==> config.mk <==
export PLATFORM = ihp-sg13g2
export DESIGN_NAME = arbitro_rr_flat
export DESIGN_NICKNAME = d
export VERILOG_FILES = /design/src/rtl/arbitro_rr_if.sv /design/src/rtl/arbitro_rr.sv /design/src/flat_wrapper.sv
export SDC_FILE = /design/constraint.sdc
export NUM_CORES = 1
export LEC_CHECK = 0
export BUFFER_PORTS_ARGS = -buffer_cell sg13g2_buf_2
export CAP_MARGIN = 20
export CORE_UTILIZATION = 43
export DETAILED_ROUTE_END_ITERATION = 8
export PLACE_DENSITY = 0.89
export SYNTH_ARGS = -nofsm -noshare
export SYNTH_HDL_FRONTEND = slang
export SYNTH_SLANG_ARGS = --single-unit
==> constraint.sdc <==
create_clock -name clk -period 1.5 [get_ports clk]
set_input_delay 0.15 -clock clk [delete_from_list [all_inputs] [get_ports clk]]
set_output_delay 0.15 -clock clk [all_outputs]
set_load 0.005 [all_outputs]
==> src/rtl/arbitro_rr_if.sv <==
// Bundle of source-FIFO, destination-FIFO and status signals around the round-robin arbiter.
// The slave modport is the arbiter side; the master modport is the surrounding FIFO fabric.
interface arbitro_rr_if #(
  parameter int DATA_WIDTH = 6
);
  logic [3:0]            state;
  logic [3:0]            empty_naranja;
  logic [DATA_WIDTH-1:0] data_in0;
  logic [DATA_WIDTH-1:0] data_in1;
  logic [DATA_WIDTH-1:0] data_in2;
  logic [DATA_WIDTH-1:0] data_in3;
  logic [3:0]            almost_full;
  logic [3:0]            pop;
  logic [3:0]            push;
  logic [DATA_WIDTH-1:0] data_out;
  logic [1:0]            grant;
  logic                  idle;

  modport master (
    output state, empty_naranja, data_in0, data_in1, data_in2, data_in3, almost_full,
    input  pop, push, data_out, grant, idle
  );

  modport slave (
    input  state, empty_naranja, data_in0, data_in1, data_in2, data_in3, almost_full,
    output pop, push, data_out, grant, idle
  );
endinterface

==> src/rtl/arbitro_rr.sv <==
// Round-robin arbiter moving head words from four FWFT source FIFOs to four destination FIFOs.
// Pop is combinational from the current heads; push/data_out/grant follow one cycle later.
module arbitro_rr #(
  parameter int DATA_WIDTH = 6,
  parameter int DEST_LSB   = 4
) (
  input  logic          clk,
  input  logic          reset,
  arbitro_rr_if.slave   bus
);

  logic                  enabled;
  logic [DATA_WIDTH-1:0] data_in_arr [4];
  logic [1:0]            dest_arr [4];
  logic [3:0]            eligible;

  logic [1:0]            ptr_reg;
  logic [3:0]            push_reg;
  logic [DATA_WIDTH-1:0] data_out_reg;
  logic [1:0]            grant_reg;
  logic                  idle_reg;

  logic                  found_next;
  logic [1:0]            sel_next;
  logic [1:0]            scan_idx;
  logic [3:0]            pop_next;

  assign data_in_arr[0] = bus.data_in0;
  assign data_in_arr[1] = bus.data_in1;
  assign data_in_arr[2] = bus.data_in2;
  assign data_in_arr[3] = bus.data_in3;

  // Non-one-hot state values fall through to disabled.
  assign enabled = (bus.state == 4'b0100) || (bus.state == 4'b1000);

  generate
    for (genvar gi = 0; gi < 4; gi++) begin : g_src
      assign dest_arr[gi] = data_in_arr[gi][DEST_LSB+1:DEST_LSB];
      assign eligible[gi] = enabled && !bus.empty_naranja[gi] && !bus.almost_full[dest_arr[gi]];
      assign pop_next[gi] = found_next && (sel_next == 2'(gi));
    end
  endgenerate

  always_comb begin
    found_next = 1'b0;
    sel_next   = 2'd0;
    scan_idx   = 2'd0;
    for (int k = 0; k < 4; k++) begin
      scan_idx = ptr_reg + 2'(k);
      if (!found_next && eligible[scan_idx]) begin
        found_next = 1'b1;
        sel_next   = scan_idx;
      end
    end
    if (reset) begin
      found_next = 1'b0;
    end
  end

  always_ff @(posedge clk or posedge reset) begin
    if (reset) begin
      ptr_reg      <= 2'd0;
      push_reg     <= 4'b0000;
      data_out_reg <= '0;
      grant_reg    <= 2'd0;
      idle_reg     <= 1'b1;
    end else begin
      if (found_next) begin
        data_out_reg <= data_in_arr[sel_next];
        push_reg     <= 4'b0001 << dest_arr[sel_next];
        grant_reg    <= sel_next;
        ptr_reg      <= sel_next + 2'd1;
      end else begin
        push_reg     <= 4'b0000;
      end
      idle_reg <= (&bus.empty_naranja) && !found_next;
    end
  end

  assign bus.pop      = pop_next;
  assign bus.push     = push_reg;
  assign bus.data_out = data_out_reg;
  assign bus.grant    = grant_reg;
  assign bus.idle     = idle_reg;

endmodule

==> src/flat_wrapper.sv <==
// flat-port wrapper written by rule: the top's interface ports become plain ports
module arbitro_rr_flat 
#(
  parameter int DATA_WIDTH = 6,
  parameter int DEST_LSB   = 4
)
  (clk, reset, bus_state, bus_empty_naranja, bus_data_in0, bus_data_in1, bus_data_in2, bus_data_in3, bus_almost_full, bus_pop, bus_push, bus_data_out, bus_grant, bus_idle);
  arbitro_rr_if #(.DATA_WIDTH(DATA_WIDTH)) bus_i ();
  input  logic clk;
  input  logic reset;
  input wire logic [$bits(bus_i.state)-1:0] bus_state;
  input wire logic [$bits(bus_i.empty_naranja)-1:0] bus_empty_naranja;
  input wire logic [$bits(bus_i.data_in0)-1:0] bus_data_in0;
  input wire logic [$bits(bus_i.data_in1)-1:0] bus_data_in1;
  input wire logic [$bits(bus_i.data_in2)-1:0] bus_data_in2;
  input wire logic [$bits(bus_i.data_in3)-1:0] bus_data_in3;
  input wire logic [$bits(bus_i.almost_full)-1:0] bus_almost_full;
  output wire logic [$bits(bus_i.pop)-1:0] bus_pop;
  output wire logic [$bits(bus_i.push)-1:0] bus_push;
  output wire logic [$bits(bus_i.data_out)-1:0] bus_data_out;
  output wire logic [$bits(bus_i.grant)-1:0] bus_grant;
  output wire logic [$bits(bus_i.idle)-1:0] bus_idle;
  assign bus_i.state = bus_state;
  assign bus_i.empty_naranja = bus_empty_naranja;
  assign bus_i.data_in0 = bus_data_in0;
  assign bus_i.data_in1 = bus_data_in1;
  assign bus_i.data_in2 = bus_data_in2;
  assign bus_i.data_in3 = bus_data_in3;
  assign bus_i.almost_full = bus_almost_full;
  assign bus_pop = bus_i.pop;
  assign bus_push = bus_i.push;
  assign bus_data_out = bus_i.data_out;
  assign bus_grant = bus_i.grant;
  assign bus_idle = bus_i.idle;
  arbitro_rr #(.DATA_WIDTH(DATA_WIDTH), .DEST_LSB(DEST_LSB)) u_core (.clk(clk), .reset(reset), .bus(bus_i));
endmodule
==> ihp-sg13g2_excerpts/config.mk <==
# Excerpt of ihp-sg13g2/config.mk
# A value set with ?= is a default, which the design's own settings replace.
export DONT_USE_CELLS += \
sg13g2_lgcp_1 \
sg13g2_sighold \
sg13g2_slgcp_1 \
sg13g2_dfrbp_2
export CORE_MARGIN ?= 17.5
export PLACE_DENSITY ?= 0.65
export MIN_ROUTING_LAYER    ?= Metal2
export MAX_ROUTING_LAYER    ?= Metal5
==> ihp-sg13g2_excerpts/tech.lef <==
# Excerpt of ihp-sg13g2/lef/sg13g2_tech.lef
LAYER Metal1
  TYPE ROUTING ;
  DIRECTION HORIZONTAL ;
  PITCH 0.42 ;
  WIDTH 0.16 ;
END Metal1
LAYER Metal2
  TYPE ROUTING ;
  DIRECTION VERTICAL ;
  PITCH 0.48 ;
  WIDTH 0.20 ;
END Metal2
LAYER Metal3
  TYPE ROUTING ;
  DIRECTION HORIZONTAL ;
  PITCH 0.42 ;
  WIDTH 0.20 ;
END Metal3
LAYER Metal4
  TYPE ROUTING ;
  DIRECTION VERTICAL ;
  PITCH 0.48 ;
  WIDTH 0.20 ;
END Metal4
LAYER Metal5
  TYPE ROUTING ;
  DIRECTION HORIZONTAL ;
  PITCH 0.42 ;
  WIDTH 0.20 ;
END Metal5
# Excerpt of ihp-sg13g2/lef/sg13g2_stdcell.lef
SITE CoreSite
  CLASS CORE ;
  SIZE 0.48 BY 3.78 ;
END CoreSite
==> ihp-sg13g2_excerpts/setRC.tcl <==
# Excerpt of ihp-sg13g2/setRC.tcl
# kohm/um and pF/um, for estimates until the routed wires are extracted.
set_layer_rc -layer Metal2 -resistance 2.53519E-03 -capacitance 1.69121E-04
set_layer_rc -layer Metal3 -resistance 1.54329E-03 -capacitance 1.82832E-04
set_layer_rc -layer Metal4 -resistance 6.31424E-04 -capacitance 1.66454E-04
set_layer_rc -layer Metal5 -resistance 6.84051E-04 -capacitance 8.57431E-05
set_wire_rc -signal -resistance 2.07259E-03 -capacitance 1.73072E-04
set_wire_rc -clock -resistance 2.48603E-03 -capacitance 1.44812E-04
==> ihp-sg13g2_excerpts/cells.lib <==
/* An excerpt, not the whole library; the values are those that the flow read. It holds, for a
   selection of cell families, the type with the most instances after synthesis of run 1. Some cells
   of the worst setup path after synthesis of run 1 are included. Delay tables are given for some
   arcs of that path, cut to the rows and columns near its slews and loads. Where several tables fit
   an arc's edges, the slowest sets its delay; tables that set no delay on this path are left out.
   The other tables are samples, cut to their first index points. Everything else is left out. */
/* ihp-sg13g2/lib/sg13g2_stdcell_typ_1p20V_25C.lib */
library (sg13g2_stdcell_typ_1p20V_25C) {
  delay_model : table_lookup;
  capacitive_load_unit (1,pf);
  leakage_power_unit : "1pW";
  time_unit : "1ns";
  voltage_unit : "1V";
  nom_temperature : 25;
  nom_voltage : 1.2;
  operating_conditions (sg13g2_stdcell_typ_1p20V_25C) {
    process : 1;
    temperature : 25;
    voltage : 1.2;
  }
  power_lut_template (POWER_7x7ds1) {
    variable_1 : input_transition_time;
    variable_2 : total_output_net_capacitance;
  }
  lu_table_template (TIMING_DELAY_7x7ds1) {
    variable_1 : input_net_transition;
    variable_2 : total_output_net_capacitance;
  }
  power_lut_template (passive_POWER_7x1ds1) {
    variable_1 : input_transition_time;
  }
  cell (sg13g2_a22oi_1) {
    area : 10.8486;
    pin (Y) {
      direction : "output";
      function : "!((A1*A2)+(B1*B2))";
      max_capacitance : 0.3;
      timing () {
        related_pin : "A2";
        timing_sense : negative_unate;
        timing_type : combinational;
        when : "(A1 * B1)";
        cell_rise (TIMING_DELAY_7x7ds1) {
          index_1 ("0.0186, 0.0966, 0.174");
          index_2 ("0.001, 0.0234");
          values ( \
            "0.0613914, 0.19217", \
            "0.0914372, 0.225951", \
            "0.110246, 0.254308" \
          );
        }
      }
    }
    pin (A1) {
      direction : "input";
      capacitance : 0.00310361;
    }
    pin (A2) {
      direction : "input";
      capacitance : 0.00309569;
    }
    pin (B1) {
      direction : "input";
      capacitance : 0.00303787;
    }
    pin (B2) {
      direction : "input";
      capacitance : 0.00301539;
    }
  }
  cell (sg13g2_and2_1) {
    area : 9.072;
    pin (X) {
      direction : "output";
      function : "(A*B)";
      max_capacitance : 0.3;
      timing () {
        related_pin : "B";
        timing_sense : positive_unate;
        timing_type : combinational;
        cell_fall (TIMING_DELAY_7x7ds1) {
          index_1 ("0.0186, 0.0966");
          index_2 ("0.001, 0.0234");
          values ( \
            "0.0614448, 0.117965", \
            "0.0973659, 0.155017" \
          );
        }
      }
    }
    pin (A) {
      direction : "input";
      capacitance : 0.00254256;
    }
    pin (B) {
      direction : "input";
      capacitance : 0.00253612;
    }
  }
  cell (sg13g2_dfrbpq_1) {
    area : 48.9888;
    cell_leakage_power : 510.516;
    pin (Q) {
      direction : "output";
      function : "IQ";
      max_capacitance : 0.3;
    }
    pin (CLK) {
      direction : "input";
      capacitance : 0.00276968;
      internal_power () {
        rise_power (passive_POWER_7x1ds1) {
          index_1 ("0.0186, 0.0966, 0.174");
          values ( \
            "0.0110468, 0.0106605, 0.0106869" \
          );
        }
      }
    }
    pin (D) {
      direction : "input";
      capacitance : 0.00141962;
    }
    pin (RESET_B) {
      direction : "input";
      capacitance : 0.00508666;
    }
    ff (IQ,IQN) {
      clear : "RESET_B'";
      clocked_on : "CLK";
      next_state : "D";
    }
  }
  cell (sg13g2_mux2_1) {
    area : 18.144;
    cell_leakage_power : 246.339;
    pin (X) {
      direction : "output";
      function : "(!S*A0)+(S*A1)";
      max_capacitance : 0.3;
      timing () {
        related_pin : "S";
        timing_sense : negative_unate;
        timing_type : combinational;
        when : "(A0 * !A1)";
        cell_fall (TIMING_DELAY_7x7ds1) {
          index_1 ("0.0186, 0.0966");
          index_2 ("0.001, 0.0234, 0.039");
          values ( \
            "0.138607, 0.204684, 0.240811", \
            "0.171992, 0.237997, 0.274246" \
          );
        }
      }
      internal_power () {
        related_pin : "S";
        rise_power (POWER_7x7ds1) {
          index_1 ("0.0186, 0.0966, 0.174");
          index_2 ("0.001, 0.0234");
          values ( \
            "0.00907677, 0.00945737", \
            "0.00898543, 0.00934673", \
            "0.00895423, 0.00924473" \
          );
        }
      }
    }
    pin (A0) {
      direction : "input";
      capacitance : 0.00278055;
    }
    pin (A1) {
      direction : "input";
      capacitance : 0.00288461;
    }
    pin (S) {
      direction : "input";
      capacitance : 0.00505031;
    }
  }
  cell (sg13g2_nand2_1) {
    area : 7.2576;
    cell_leakage_power : 81.2456;
    pin (Y) {
      direction : "output";
      function : "!(A*B)";
      max_capacitance : 0.3;
    }
    pin (A) {
      direction : "input";
      capacitance : 0.00288593;
    }
    pin (B) {
      direction : "input";
      capacitance : 0.00297812;
    }
  }
  cell (sg13g2_or3_1) {
    area : 12.7008;
    pin (X) {
      direction : "output";
      function : "(A+B+C)";
      max_capacitance : 0.3;
      timing () {
        related_pin : "C";
        timing_sense : positive_unate;
        timing_type : combinational;
        cell_fall (TIMING_DELAY_7x7ds1) {
          index_1 ("0.0186, 0.0966");
          index_2 ("0.001, 0.0234, 0.039");
          values ( \
            "0.11264, 0.18736, 0.225768", \
            "0.141305, 0.216676, 0.254781" \
          );
        }
      }
    }
    pin (A) {
      direction : "input";
      capacitance : 0.00259423;
    }
    pin (B) {
      direction : "input";
      capacitance : 0.00252763;
    }
    pin (C) {
      direction : "input";
      capacitance : 0.00240308;
    }
  }
}
======== Word-level counts from Yosys, hierarchy flattened ========
Index checks and enable logic that the tools add are counted.
storage, ports and cells
  word-level logic and storage cells ...... 88
  output and inout port bits .............. 17
  memories kept ........................... 0
  memory bits (read-only) ................. 0
  bits in latches ......................... 0
  register bits after elaboration ......... 15
  RAM bits ................................ 0
cells by class
  divide/modulo/power cells ............... 0
  bitwise logic cells ..................... 1
  add/subtract/negate cells ............... 4
  shift-type cells ........................ 1
  $mul .................................... 0
  reduce and logical (&&, ||, !) cells .... 31
  equal/unequal tests ..................... 5
  order comparisons ....................... 9
  muxes and demuxes ....................... 32
operators by type and width
  operator                                                                       number
  2-bit by 3-bit less-than comparator with 1-bit output (second input constant)  8
  1-bit binary-select mux with 2-bit select                                      8
  1-bit logical AND                                                              16
  1-bit 2-to-1 mux                                                               13
  6-bit binary-select mux with 2-bit select                                      1
  1-bit zero test                                                                12
  2-bit 2-to-1 mux                                                               6
  6-bit 2-to-1 mux                                                               2
  2-bit by 1-bit adder with 2-bit output (second input constant)                 2
  2-bit adder (second input constant)                                            2
  2-bit binary-select mux with 2-bit select                                      1
  2-bit equality test (second input constant)                                    2
  4-bit by 3-bit equality test with 1-bit output (second input constant)         1
  4-bit equality test (second input constant)                                    1
  4-bit 2-to-1 mux                                                               1
  4-bit AND reduction                                                            1
  1-bit by 2-bit left shift with 4-bit output (first input constant)             1
  3-bit greater-or-equal comparator (second input constant)                      1
  2-bit NOT with 3-bit output                                                    1
  2-bit by 1-bit equality test with 1-bit output (second input constant)         1
  2-bit zero test                                                                1
  1-bit logical OR                                                               1

======== Longest topological paths before layout ========
Gate-level depths: netlist of run 1.
  depth in word-level cells ............... 22
  mapped depth ............................ 10

======== Least setup slack after synthesis of run 1 ========
OpenSTA, ideal clock, no wires.
  kind .................................... input to register
  start point ............................. in bus_data_in0[4]
  end point ............................... reg u_core.data_out_reg[5], in the netlist u_core.bus.data_out[5]
  cell stages on the path ................. 9
  path slack .............................. 0.027 ns
  arrival time ............................ 1.353 ns
  cells stage by stage .................... mux2_1 or3_1 and2_1 mux4_1 a22oi_1 buf_4 mux4_1 and2_2 a21o_1
on the way
  word-level cells in the longest chain between the ends .. 20
  elaborated cells between the ends (all ways) .. 31
  those cells by class .................... mux (22); bitwise (1); reduce/logical (8)
ends and longest elaborated chain
  item                                                  line                text
  start: declaration                                    flat_wrapper.sv:13  input wire logic [$bits(bus_i.data_in0)-1:0] bus_data_in0;
  1-bit binary-select mux with 2-bit select (*)         arbitro_rr.sv:39    assign eligible[gi] = enabled && !bus.empty_naranja[gi] && !bus.almost_full[dest_arr[gi]];
  1-bit 2-to-1 mux (not written as such) (*)            arbitro_rr.sv:39
  1-bit zero test (*)                                   arbitro_rr.sv:39
  1-bit logical AND (*)                                 arbitro_rr.sv:39
  1-bit binary-select mux with 2-bit select             arbitro_rr.sv:50    if (!found_next && eligible[scan_idx]) begin
  1-bit 2-to-1 mux (not written as such)                arbitro_rr.sv:50
  1-bit 2-to-1 mux                                      arbitro_rr.sv:50
  1-bit zero test                                       arbitro_rr.sv:50
  (+3 left out)                                         -
  1-bit logical AND                                     arbitro_rr.sv:50
  1-bit 2-to-1 mux                                      arbitro_rr.sv:50
  1-bit zero test                                       arbitro_rr.sv:50
  1-bit logical AND                                     arbitro_rr.sv:50
  2-bit 2-to-1 mux                                      arbitro_rr.sv:50
  2-bit NOT with 3-bit output (not written as such)     arbitro_rr.sv:69    data_out_reg <= data_in_arr[sel_next];
  6-bit binary-select mux with 2-bit select             arbitro_rr.sv:69
  6-bit 2-to-1 mux (not written as such) (2 in series)  arbitro_rr.sv:69
  end signal: assignment                                arbitro_rr.sv:69
  end: declaration                                      arbitro_rr.sv:19    logic [DATA_WIDTH-1:0] data_out_reg;
Every way passes the cells marked *; elsewhere a longest branch is shown, timed or not. The select of a mux whose other input is x is not followed.
A chain may end at the register's enable or synchronous reset.

======== Final worst setup path of run 1 ========
  start point ............................. in bus_data_in0[4]
  end point ............................... out bus_pop[3]
on the way
  word-level cells in the longest chain between the ends .. 18
  elaborated cells between the ends (all ways) .. 29
  those cells by class .................... eq/ne (1); mux (19); reduce/logical (9)
ends and longest elaborated chain
  item                                                            line                                text
  1-bit binary-select mux with 2-bit select (*)                   arbitro_rr.sv:39
  1-bit 2-to-1 mux (not written as such) (*)                      arbitro_rr.sv:39
  1-bit zero test (*)                                             arbitro_rr.sv:39
  1-bit logical AND (*)                                           arbitro_rr.sv:39
  1-bit binary-select mux with 2-bit select                       arbitro_rr.sv:50
  1-bit 2-to-1 mux (not written as such)                          arbitro_rr.sv:50
  1-bit 2-to-1 mux                                                arbitro_rr.sv:50
  1-bit zero test                                                 arbitro_rr.sv:50
  (+2 left out)                                                   -
  1-bit zero test                                                 arbitro_rr.sv:50
  1-bit logical AND                                               arbitro_rr.sv:50
  1-bit 2-to-1 mux                                                arbitro_rr.sv:50
  1-bit zero test                                                 arbitro_rr.sv:50
  1-bit logical AND                                               arbitro_rr.sv:50
  2-bit 2-to-1 mux / 1-bit 2-to-1 mux (equally long branches)     arbitro_rr.sv:50
  2-bit equality test / 1-bit 2-to-1 mux (equally long branches)  arbitro_rr.sv:40, arbitro_rr.sv:55
  1-bit logical AND (*)                                           arbitro_rr.sv:40                    assign pop_next[gi] = found_next && (sel_next == 2'(gi));
  end: declaration                                                flat_wrapper.sv:18                  output wire logic [$bits(bus_i.pop)-1:0] bus_pop;
Marks and branches as above.

======== The excerpt's cells in the synthesized netlist of run 1 ========
instances and area
  cell              number  area (sq um)
  dfrbpq_1          15      734.8
  mux2_1            10      181.4
  nand2_1           9       65.3
  and2_1            4       36.3
  or3_1             2       25.4
  a22oi_1           1       10.8
  other types (23)  57      812.9
  total             98      1867.0

======== Worst setup path after synthesis of run 1, arc by arc ========
OpenSTA, ideal clock, no wires.
start of the path
  kind .................................... input to register
  input arrival ........................... 0.1500 ns
arcs
  cell     pins   edge in and out  slew at the input (ns)  fanout  load (pF)  arc delay (ns)
  mux2_1   S->X   rise->fall       0.0000                  1       0.0023     0.1345
  or3_1    C->X   fall->fall       0.0328                  4       0.0112     0.1518
  and2_1   B->X   fall->fall       0.0587                  2       0.0060     0.0927
  mux4_1   A2->X  fall->fall       0.0338                  1       0.0030     0.1835
  a22oi_1  A2->Y  fall->rise       0.0388                  1       0.0039     0.0860
  buf_4    A->X   rise->rise       0.0741                  5       0.0386     0.1315
  mux4_1   S0->X  rise->fall       0.0564                  2       0.0053     0.2297
  and2_2   B->X   fall->fall       0.0457                  3       0.0077     0.0978
  a21o_1   B1->X  fall->fall       0.0292                  1       0.0014     0.0958
at the end point
  arrival time ............................ 1.3533 ns
  data required time ...................... 1.3808 ns
  path slack .............................. 0.0275 ns

==> results of run 1 <==
==> cell usage after synthesis <==
cell	count
and2_1	4
nor2_1	7
o21ai_1	4
or3_1	2
buf_1	2
nor2b_1	1
buf_2	1
buf_4	2
a22oi_1	1
mux2_1	10
mux4_1	9
buf_8	1
and2_2	1
and3_1	1
nand2b_1	2
nor2b_2	1
dfrbpq_1	15
xnor2_1	2
inv_1	6
nand3_1	4
nor3_1	2
nand3b_1	1
nand4_1	2
a221oi_1	2
or2_1	2
nand2_1	9
a21o_1	2
or2_2	1
a21oi_1	1
==> cell type report <==
type	instances	area, sq um
inverter	6	32.7
fill	188	1190
clock buffer	5	45.4
clock inverter	1	5.44
sequential	15	735
timing repair buffer	100	1140
multi-input combinational	71	1050
==> worst max-delay path by stage <==
stage / from / end / slack, ps / depth (start not counted)
4_1_cts: bus_data_in3[5] / bus_pop[2] / -30 / 10
3_5_place_dp: bus_data_in3[5] / u_core.bus.data_out[3]$_DFFE_PP0P_ / -150 / 10
2_1_floorplan: bus_data_in0[4] / u_core.bus.data_out[5]$_DFFE_PP0P_ / 30 / 9
5_1_grt: bus_data_in0[4] / bus_pop[3] / -180 / 12
3_3_place_gp: bus_data_in3[5] / u_core.bus.data_out[2]$_DFFE_PP0P_ / -80 / 10
6_report: bus_data_in0[4] / bus_pop[3] / -70 / 12
==> kinds of logic after synthesis <==
| family | share of synthesized area |
|---|---|
| AO/OA/AOI/OAI | 0.0593 |
| AND/OR/NAND/NOR | 0.192 |
| XOR/XNOR | 0.0155 |
| flip-flops | 0.394 |
| buffers and inverters | 0.0583 |
| multiplexers | 0.281 |
==> power by group <==
| part | switching [uW] | total [uW] | internal (uW) |
|---|---|---|---|
| Combinational | 126 | 339 | 213 |
| Clock | 89.8 | 158 | 67.8 |
| Sequential | 33.5 | 681 | 647 |
| Total | 250 | 1180 | 928 |
==> metrics by stage <==
stage	hold WS, ps	utilization
after floorplan	232	-
after global placement	288	0.598
after detailed placement	294	0.598
after CTS	138	0.660
after global routing	125	0.715
final	134	0.715
==> critical path: stages <==
cell	delay [ps]
buf_16	60
mux2_1	130
or3_1	100
buf_2	90
nand3_1	90
a21o_1	130
a221oi_1	200
buf_2	170
buf_8	90
nand2_2	60
nor2_2	60
buf_2	90
==> metal layers <==
metal,vias up,wire length (um),track usage
Metal5,-,0,0
Metal4,0,126,0
Metal3,32,2190,0.100
Metal2,527,2990,0.194
Metal1,580,-,-
==> repair_timing <==
| action | 4_1_cts | 5_1_grt |
|---|---|---|
| gates resized for setup | 15 | 21 |
| gates cloned | 0 | 0 |
| pin swaps | 9 | 12 |
| setup buffers | 13 | 11 |
| endpoints found under the setup margin | 4 | 15 |
==> flow_metrics.py, run 1 <==
metrics = {
    "cells_and_area": {
        "design_area_sq_mm": 0.00300,
        "final_common_cell": "buf_2",
        "stdcell_count": 198,
        "largest_register_ffs": 6,
        "n_antenna_cell": 0,
        "final_cell_mix": "buf_2, buf_1, dfrbpq_1",
        "area_growth_pct": 60.7,
        "drive_gt1_frac": 0.424,
        "finalNetCount": 237,
    },
    "clock_network": {
        "h-tree-depth": 2,
        "hold_buffers": 0,
        "clock_path_buffers": 2,
        "clk_pin_slew_ps": 50,
        "clk_latency_ps": 180,
        "cts.sink_count": 15,
        "cts_buffers": 5,
        "cts_root_buffer": "buf_2",
        "cts_tree": "built",
    },
    "synthesis": {
        "ys_warn_count": 1,
        "syn_inst": 98,
        "yosysSeqAreaShare": 0.394,
        "syn_area_sq_mm": 0.00187,
        "synthesis.nets": 136,
        "yosys.area.top_type": "dfrbpq_1",
        "ys_ff_latch": 15,
        "yosys.area.top_type_share": 0.394,
        "syn_area_per_cell_sq_um": 19.1,
        "ys_top_cells_by_area": "dfrbpq_1, mux4_1, mux2_1",
        "synthDistinctLibCells": 29,
    },
    "sta": {
        "finalMaxSlewViolations": 0,
        "max_freq_mhz": 635,
        "setup_viol": 5,
        "finalHoldViolCount": 0,
        "setup-tns-final_ps": -239,
        "fin_crit_ps": 1570,
        "rsz0062_at_grt": "yes",
        "setup_ws_ps": -74.3,
        "slew_headroom": 0.914,
        "drv_fanout": 0,
        "tightestPinTransition_ps": 216,
        "fin_skew_ps": 3.05,
        "finalCritPeriodShare": 1.05,
    },
    "pwr": {
        "ir_drop_uv": 2420,
        "power_uw": 1180,
        "p_leak_uw": 0.104,
        "p_per_area_mw_per_mm2": 392,
    },
    "setup_path": {
        "cp.required_ps": 1350,
        "startpoint_type": "primary input",
        "r2r_start": "u_core.ptr_reg[0]$_DFFE_PP0P_",
        "regToRegSetupSlack_ps": 40,
        "cp.arrival_ps": 1420,
        "timing.rr.end": "u_core.bus.data_out[5]$_DFFE_PP0P_",
        "cp_max_fo": 4,
        "crit_type": "in2out",
        "reg2regPathDepth": 7,
        "end_kind": "output port",
    },
    "die": {
        "coreArea_sq_mm": 0.00419,
        "die_x_um": 101,
        "tapCellCount": 0,
        "num_io_pins": 55,
        "die_area_sq_mm": 0.0102,
        "rows": 17,
        "initial_core_util": 0.445,
        "die_h_um": 101,
    },
    "hold_path": {
        "min_path_cells": 2,
        "hold_end": "u_core.bus.idle$_DFF_PP1_",
        "worstHoldStart": "bus_empty_naranja[3]",
        "hp-class": "in2reg",
    },
    "grt": {
        "grt_pass1_wl_mm": 7.90,
        "grt_usage": 0.0702,
        "grt_overflow": 0,
        "grt_pass1_vias": 1155,
        "antenna_found_initial": 0,
        "grt_max_degree": 9,
    },
    "drt": {
        "detail-route-antenna-nets": 0,
        "avgRoutedWirePerCell_um": 26.8,
        "drt_iter0_drc": 104,
        "dr_total_vias": 1139,
        "drc": 0,
        "dr.pass1.iters": 4,
        "viasPerCell": 5.75,
        "wl_mm": 5.31,
    },
    "status": {
        "violations": "negative setup slack",
        "status": "finished with violations",
    },
    "placed_design": {
        "port_buffers": 54,
        "pre_cts_slack_ps": -149,
        "dp_hpwl_mm": 4.15,
        "placed_area_sq_mm": 0.00251,
        "dp.cells": 176,
        "gp_congestion": 0.586,
    },
    "run": {
        "cap_violations": 0,
    },
}
(Power assumes the default switching activity.)
==> run 2, diff against run 1 <==
Settings changed: BUFFER_PORTS_ARGS -buffer_cell sg13g2_buf_2 to not set, CORE_UTILIZATION 43 to 45, DONT_BUFFER_PORTS set to 1, PLACE_DENSITY 0.89 to 0.75.
==> run 2 against run 1 <==
Against the previous run: the flow now finishes without violations; clock power down 3%; utilization down 17 points; sequential cell count unchanged; largest cell class is now multi-input combinational cells; total power down 12%.
==> flow_metrics.py, run 2 (same netlist as run 1, synthesis figures left out) <==
metrics = {
    "setup_path": {
        "cp.arrival_ps": 1470,
        "cp-startpoint": "bus_data_in0[4]",
        "cp.required_ps": 1560,
        "crit_end": "u_core.bus.data_out[3]$_DFFE_PP0P_",
        "cp_max_fo": 4,
        "end_kind": "flip-flop",
        "reg2regPathDepth": 7,
        "timing.rr.end": "u_core.bus.data_out[3]$_DFFE_PP0P_",
        "startpoint_type": "primary input",
        "regToRegSetupSlack_ps": 100,
        "crit_type": "in2reg",
        "r2r_start": "u_core.ptr_reg[0]$_DFFE_PP0P_",
    },
    "sta": {
        "finalHoldViolCount": 0,
        "slew_headroom": 0.911,
        "tightestPinTransition_ps": 223,
        "setup_viol": 0,
        "fin_skew_ps": 9.65,
        "finalCritPeriodShare": 0.934,
        "fin_crit_ps": 1400,
        "finalMaxSlewViolations": 0,
        "max_freq_mhz": 714,
        "drv_fanout": 0,
        "setup-tns-final_ps": 0,
    },
    "clock_network": {
        "h-tree-depth": 2,
        "clk_pin_slew_ps": 40,
        "clk_latency_ps": 180,
        "cts_tree": "built",
        "cts.sink_count": 15,
        "clock_path_buffers": 2,
        "hold_buffers": 0,
        "cts_root_buffer": "buf_2",
        "cts_buffers": 5,
    },
    "die": {
        "rows": 16,
        "die_x_um": 99.4,
        "die_area_sq_mm": 0.00988,
        "coreArea_sq_mm": 0.00386,
        "tapCellCount": 0,
        "die_h_um": 99.4,
        "num_io_pins": 55,
        "initial_core_util": 0.484,
    },
    "grt": {
        "grt_pass1_vias": 791,
        "grt_max_degree": 9,
        "antenna_found_initial": 0,
        "grt_pass1_wl_mm": 5.46,
        "grt_usage": 0.0543,
        "grt_overflow": 0,
    },
    "cells_and_area": {
        "final_cell_mix": "buf_1, dfrbpq_1, mux2_1",
        "finalNetCount": 162,
        "drive_gt1_frac": 0.154,
        "largest_register_ffs": 6,
        "final_core_util": 0.542,
        "n_antenna_cell": 0,
        "area_growth_pct": 12.1,
        "final_common_cell": "buf_1",
    },
    "pwr": {
        "ir_drop_uv": 4260,
        "p_leak_uw": 0.123,
        "p_per_area_mw_per_mm2": 492,
    },
    "drt": {
        "wl_metal2_mm": 1.91,
        "dr_total_vias": 771,
        "highest_layer": "Metal4",
        "dr.pass1.iters": 4,
        "drt_iter0_drc": 59,
        "routed-wl-metal4_um": 45,
        "avgRoutedWirePerCell_um": 32.2,
        "viasPerCell": 6.27,
        "drc": 0,
        "detail-route-antenna-nets": 0,
        "wl_metal3_mm": 2.01,
        "wl_mm": 3.96,
    },
    "placed_design": {
        "gp_congestion": 0.622,
        "port_buffers": 0,
        "dp_hpwl_mm": 3.35,
    },
    "run": {
        "cap_violations": 0,
    },
    "status": {
        "status": "complete, no violations",
    },
    "hold_path": {
        "hp-class": "in2reg",
    },
}
-- run 2: cell types whose count changed in the layout (fill, tap and decap cells not counted), moves of 2 or more --
cell,before,now
buf_2,60,7
buf_4,0,2
buf_16,3,0
buf_1,30,19
nor2_2,3,1
nor2_1,4,6
buf_8,12,2
-- run 2: layer usage --
metal | track usage | vias up
Metal1 | - | 425
Metal2 | 0.122 | 339
Metal3 | 0.0977 | 7
Metal4 | 0 | 0
Metal5 | 0 | -
-- run 2: worst min path at each step --
stage | from | to | slack [ps] | cells past startpoint
final | bus_empty_naranja[3] | u_core.bus.idle$_DFF_PP1_ | 70 | 1
after global routing | bus_empty_naranja[3] | u_core.bus.idle$_DFF_PP1_ | 50 | 1
after CTS | bus_empty_naranja[3] | u_core.bus.idle$_DFF_PP1_ | 60 | 1
after detailed placement | bus_empty_naranja[3] | u_core.bus.idle$_DFF_PP1_ | 250 | 1
after global placement | bus_empty_naranja[3] | u_core.bus.idle$_DFF_PP1_ | 250 | 1
after floorplan | bus_empty_naranja[3] | u_core.bus.idle$_DFF_PP1_ | 230 | 1
-- run 2: through the flow --
| stage | std cells | hold slack (ps) | power, uW | cell area [sq um] | setup WS, ps |
|---|---|---|---|---|---|
| after global routing | 123 | 49.1 | 1070 | 2090 | -9.38 |
| after detailed placement | 109 | 252 | 877 | 1950 | -29.5 |
| after floorplan | 98 | 232 | 833 | 1870 | 27.5 |
| after global placement | 109 | 248 | 870 | 1950 | -19.1 |
| final | 123 | 70.0 | 1030 | 2090 | 98.5 |
| after CTS | 115 | 64.5 | 1030 | 2000 | 9.72 |
-- run 2: critical path, cell delays in order --
cell,delay (ps)
mux2_1,140
or3_1,140
and2_1,90
mux4_1,190
a22oi_1,160
buf_8,130
buf_1,120
mux4_1,240
mux2_1,110
-- run 2: final cells by class --
type | instances | area (sq um)
fill | 211 | 1770
clock inverter | 1 | 5.44
inverter | 6 | 34.5
multi-input combinational | 71 | 1040
clock buffer | 5 | 45.4
sequential | 15 | 737
timing repair buffer | 25 | 232
-- run 2: where the power goes --
group          switching (uW)  internal [uW]
registers                44.6            649
logic                    70.6            114
clock network            85.0           67.7
-- run 2: timing repair --
item,CTS,global route
setup buffers,0,8
gates resized for setup,1,7
setup endpoints to repair,1,9
pin swaps,0,1
hold endpoints to repair,0,0
==> run 3, diff against run 2 <==
Settings changed: MAX_ROUTING_LAYER set to Metal4.
==> run 3 against run 2 <==
Against the previous run: cell count shrank 2.4%; utilization decreased by 0.56 points; routed wire length is 0.48% lower; non-clock buffer count is 3 lower; count of clock-buffer cells in the layout unchanged.
==> flow_metrics.py, run 3 (same netlist as run 1, synthesis figures left out) <==
metrics = {
    "clock_network": {
        "clock_path_buffers": 2,
        "cts_tree": "built",
        "hold_buffers": 0,
        "cts_root_buffer": "buf_2",
        "clk_latency_ps": 180,
        "cts_buffers": 5,
        "cts.sink_count": 15,
        "h-tree-depth": 2,
        "clk_pin_slew_ps": 40,
    },
    "die": {
        "rows": 16,
        "coreArea_sq_mm": 0.00386,
        "die_x_um": 99.4,
        "die_h_um": 99.4,
        "die_area_sq_mm": 0.00988,
        "initial_core_util": 0.484,
        "num_io_pins": 55,
        "tapCellCount": 0,
    },
    "sta": {
        "fin_crit_ps": 1430,
        "drv_fanout": 0,
        "finalMaxSlewViolations": 0,
        "max_freq_mhz": 699,
        "finalHoldViolCount": 0,
        "finalCritPeriodShare": 0.954,
        "fin_skew_ps": 13.2,
        "tightestPinTransition_ps": 217,
        "setup-tns-final_ps": 0,
        "setup_viol": 0,
        "slew_headroom": 0.913,
        "whs_ps": 70.9,
    },
    "setup_path": {
        "startpoint_type": "primary input",
        "cp_max_fo": 7,
        "crit_type": "in2out",
        "cp.arrival_ps": 1280,
        "cp.required_ps": 1350,
        "end_kind": "output port",
    },
    "pwr": {
        "power_uw": 1030,
        "p_per_area_mw_per_mm2": 498,
        "ir_drop_uv": 4420,
        "p_leak_uw": 0.123,
    },
    "cells_and_area": {
        "n_antenna_cell": 0,
        "final_cell_mix": "buf_1, dfrbpq_1, mux2_1",
        "largest_register_ffs": 6,
        "area_growth_pct": 10.9,
        "drive_gt1_frac": 0.158,
        "finalNetCount": 159,
        "final_common_cell": "buf_1",
    },
    "grt": {
        "grt_overflow": 0,
        "grt_pass1_vias": 797,
        "grt_pass1_wl_mm": 5.47,
        "antenna_found_initial": 0,
        "grt_max_degree": 9,
        "grt_usage": 0.0755,
    },
    "drt": {
        "detail-route-antenna-nets": 0,
        "routed-wl-metal4_um": 62,
        "wl_mm": 3.94,
        "highest_layer": "Metal4",
        "dr.pass1.iters": 4,
        "viasPerCell": 6.43,
        "avgRoutedWirePerCell_um": 32.8,
        "drc": 0,
        "drt_iter0_drc": 53,
        "wl_metal3_mm": 1.97,
        "dr_total_vias": 772,
        "wl_metal2_mm": 1.91,
    },
    "placed_design": {
        "dp_hpwl_mm": 3.35,
        "gp_congestion": 0.786,
        "port_buffers": 0,
    },
    "hold_path": {
        "hp-class": "in2reg",
    },
    "run": {
        "cap_violations": 0,
    },
    "status": {
        "status": "complete, no violations",
    },
}
## run 3: report_power, final
| part | switching [uW] | total (uW) | internal (uW) |
|---|---|---|---|
| combinational | 69.0 | 181 | 112 |
| clock | 87.2 | 155 | 67.8 |
| sequential | 45.0 | 695 | 650 |
| total | 201 | 1030 | 830 |
## run 3: through the flow
| stage | cells | area [sq um] | utilization | setup slack, ps |
|---|---|---|---|---|
| 6_report | 120 | 2070 | 0.536 | 69.1 |
| 5_1_grt | 120 | 2070 | 0.536 | -25.0 |
| 4_1_cts | 115 | 2000 | 0.519 | 9.72 |
| 3_5_place_dp | 109 | 1950 | 0.505 | -29.5 |
| 3_3_place_gp | 109 | 1950 | 0.505 | -19.1 |
| 2_1_floorplan | 98 | 1870 | - | 27.5 |
## run 3: worst paths after layout
| check | start | end | slack [ps] | depth (start not counted) |
|---|---|---|---|---|
| min reg2reg | u_core.bus.grant[1]$_DFFE_PP0P_ | u_core.bus.grant[1]$_DFFE_PP0P_ | 320 | 2 |
| max in group asynchronous | reset | u_core.bus.push[3]$_DFF_PP0_ | 940 | 2 |
| max reg2reg | u_core.ptr_reg[0]$_DFFE_PP0P_ | u_core.bus.data_out[5]$_DFFE_PP0P_ | 90 | 7 |
| max | bus_data_in0[4] | bus_pop[2] | 70 | 8 |
| min | bus_empty_naranja[3] | u_core.bus.idle$_DFF_PP1_ | 70 | 1 |
| min in group asynchronous | reset | u_core.ptr_reg[0]$_DFFE_PP0P_ | 280 | 1 |
## run 3: critical path: stages
cell     delay [ps]
mux2_1          140
or3_1           140
and2_1           90
mux4_1          190
a22oi_1         180
buf_8           150
buf_2           110
and3_1          140
## run 3: routing by layer
metal   GRT usage  up-vias
Metal5          -        -
Metal4          0        0
Metal3     0.0977       13
Metal2      0.121      339
Metal1          -      420
## run 3: layout make-up
cell class / instances / area [sq um]
Clock buffer: 5 / 45.4
Inverter: 6 / 34.5
Sequential cell: 15 / 738
Clock inverter: 1 / 5.44
Multi-Input combinational cell: 71 / 1040
Fill cell: 213 / 1790
Timing Repair Buffer: 22 / 209
## run 3: repair_timing
action / CTS / global route
resized for setup: 1 / 7
pin swaps: 0 / 2
setup buffers: 0 / 5
setup endpoints to repair: 1 / 8
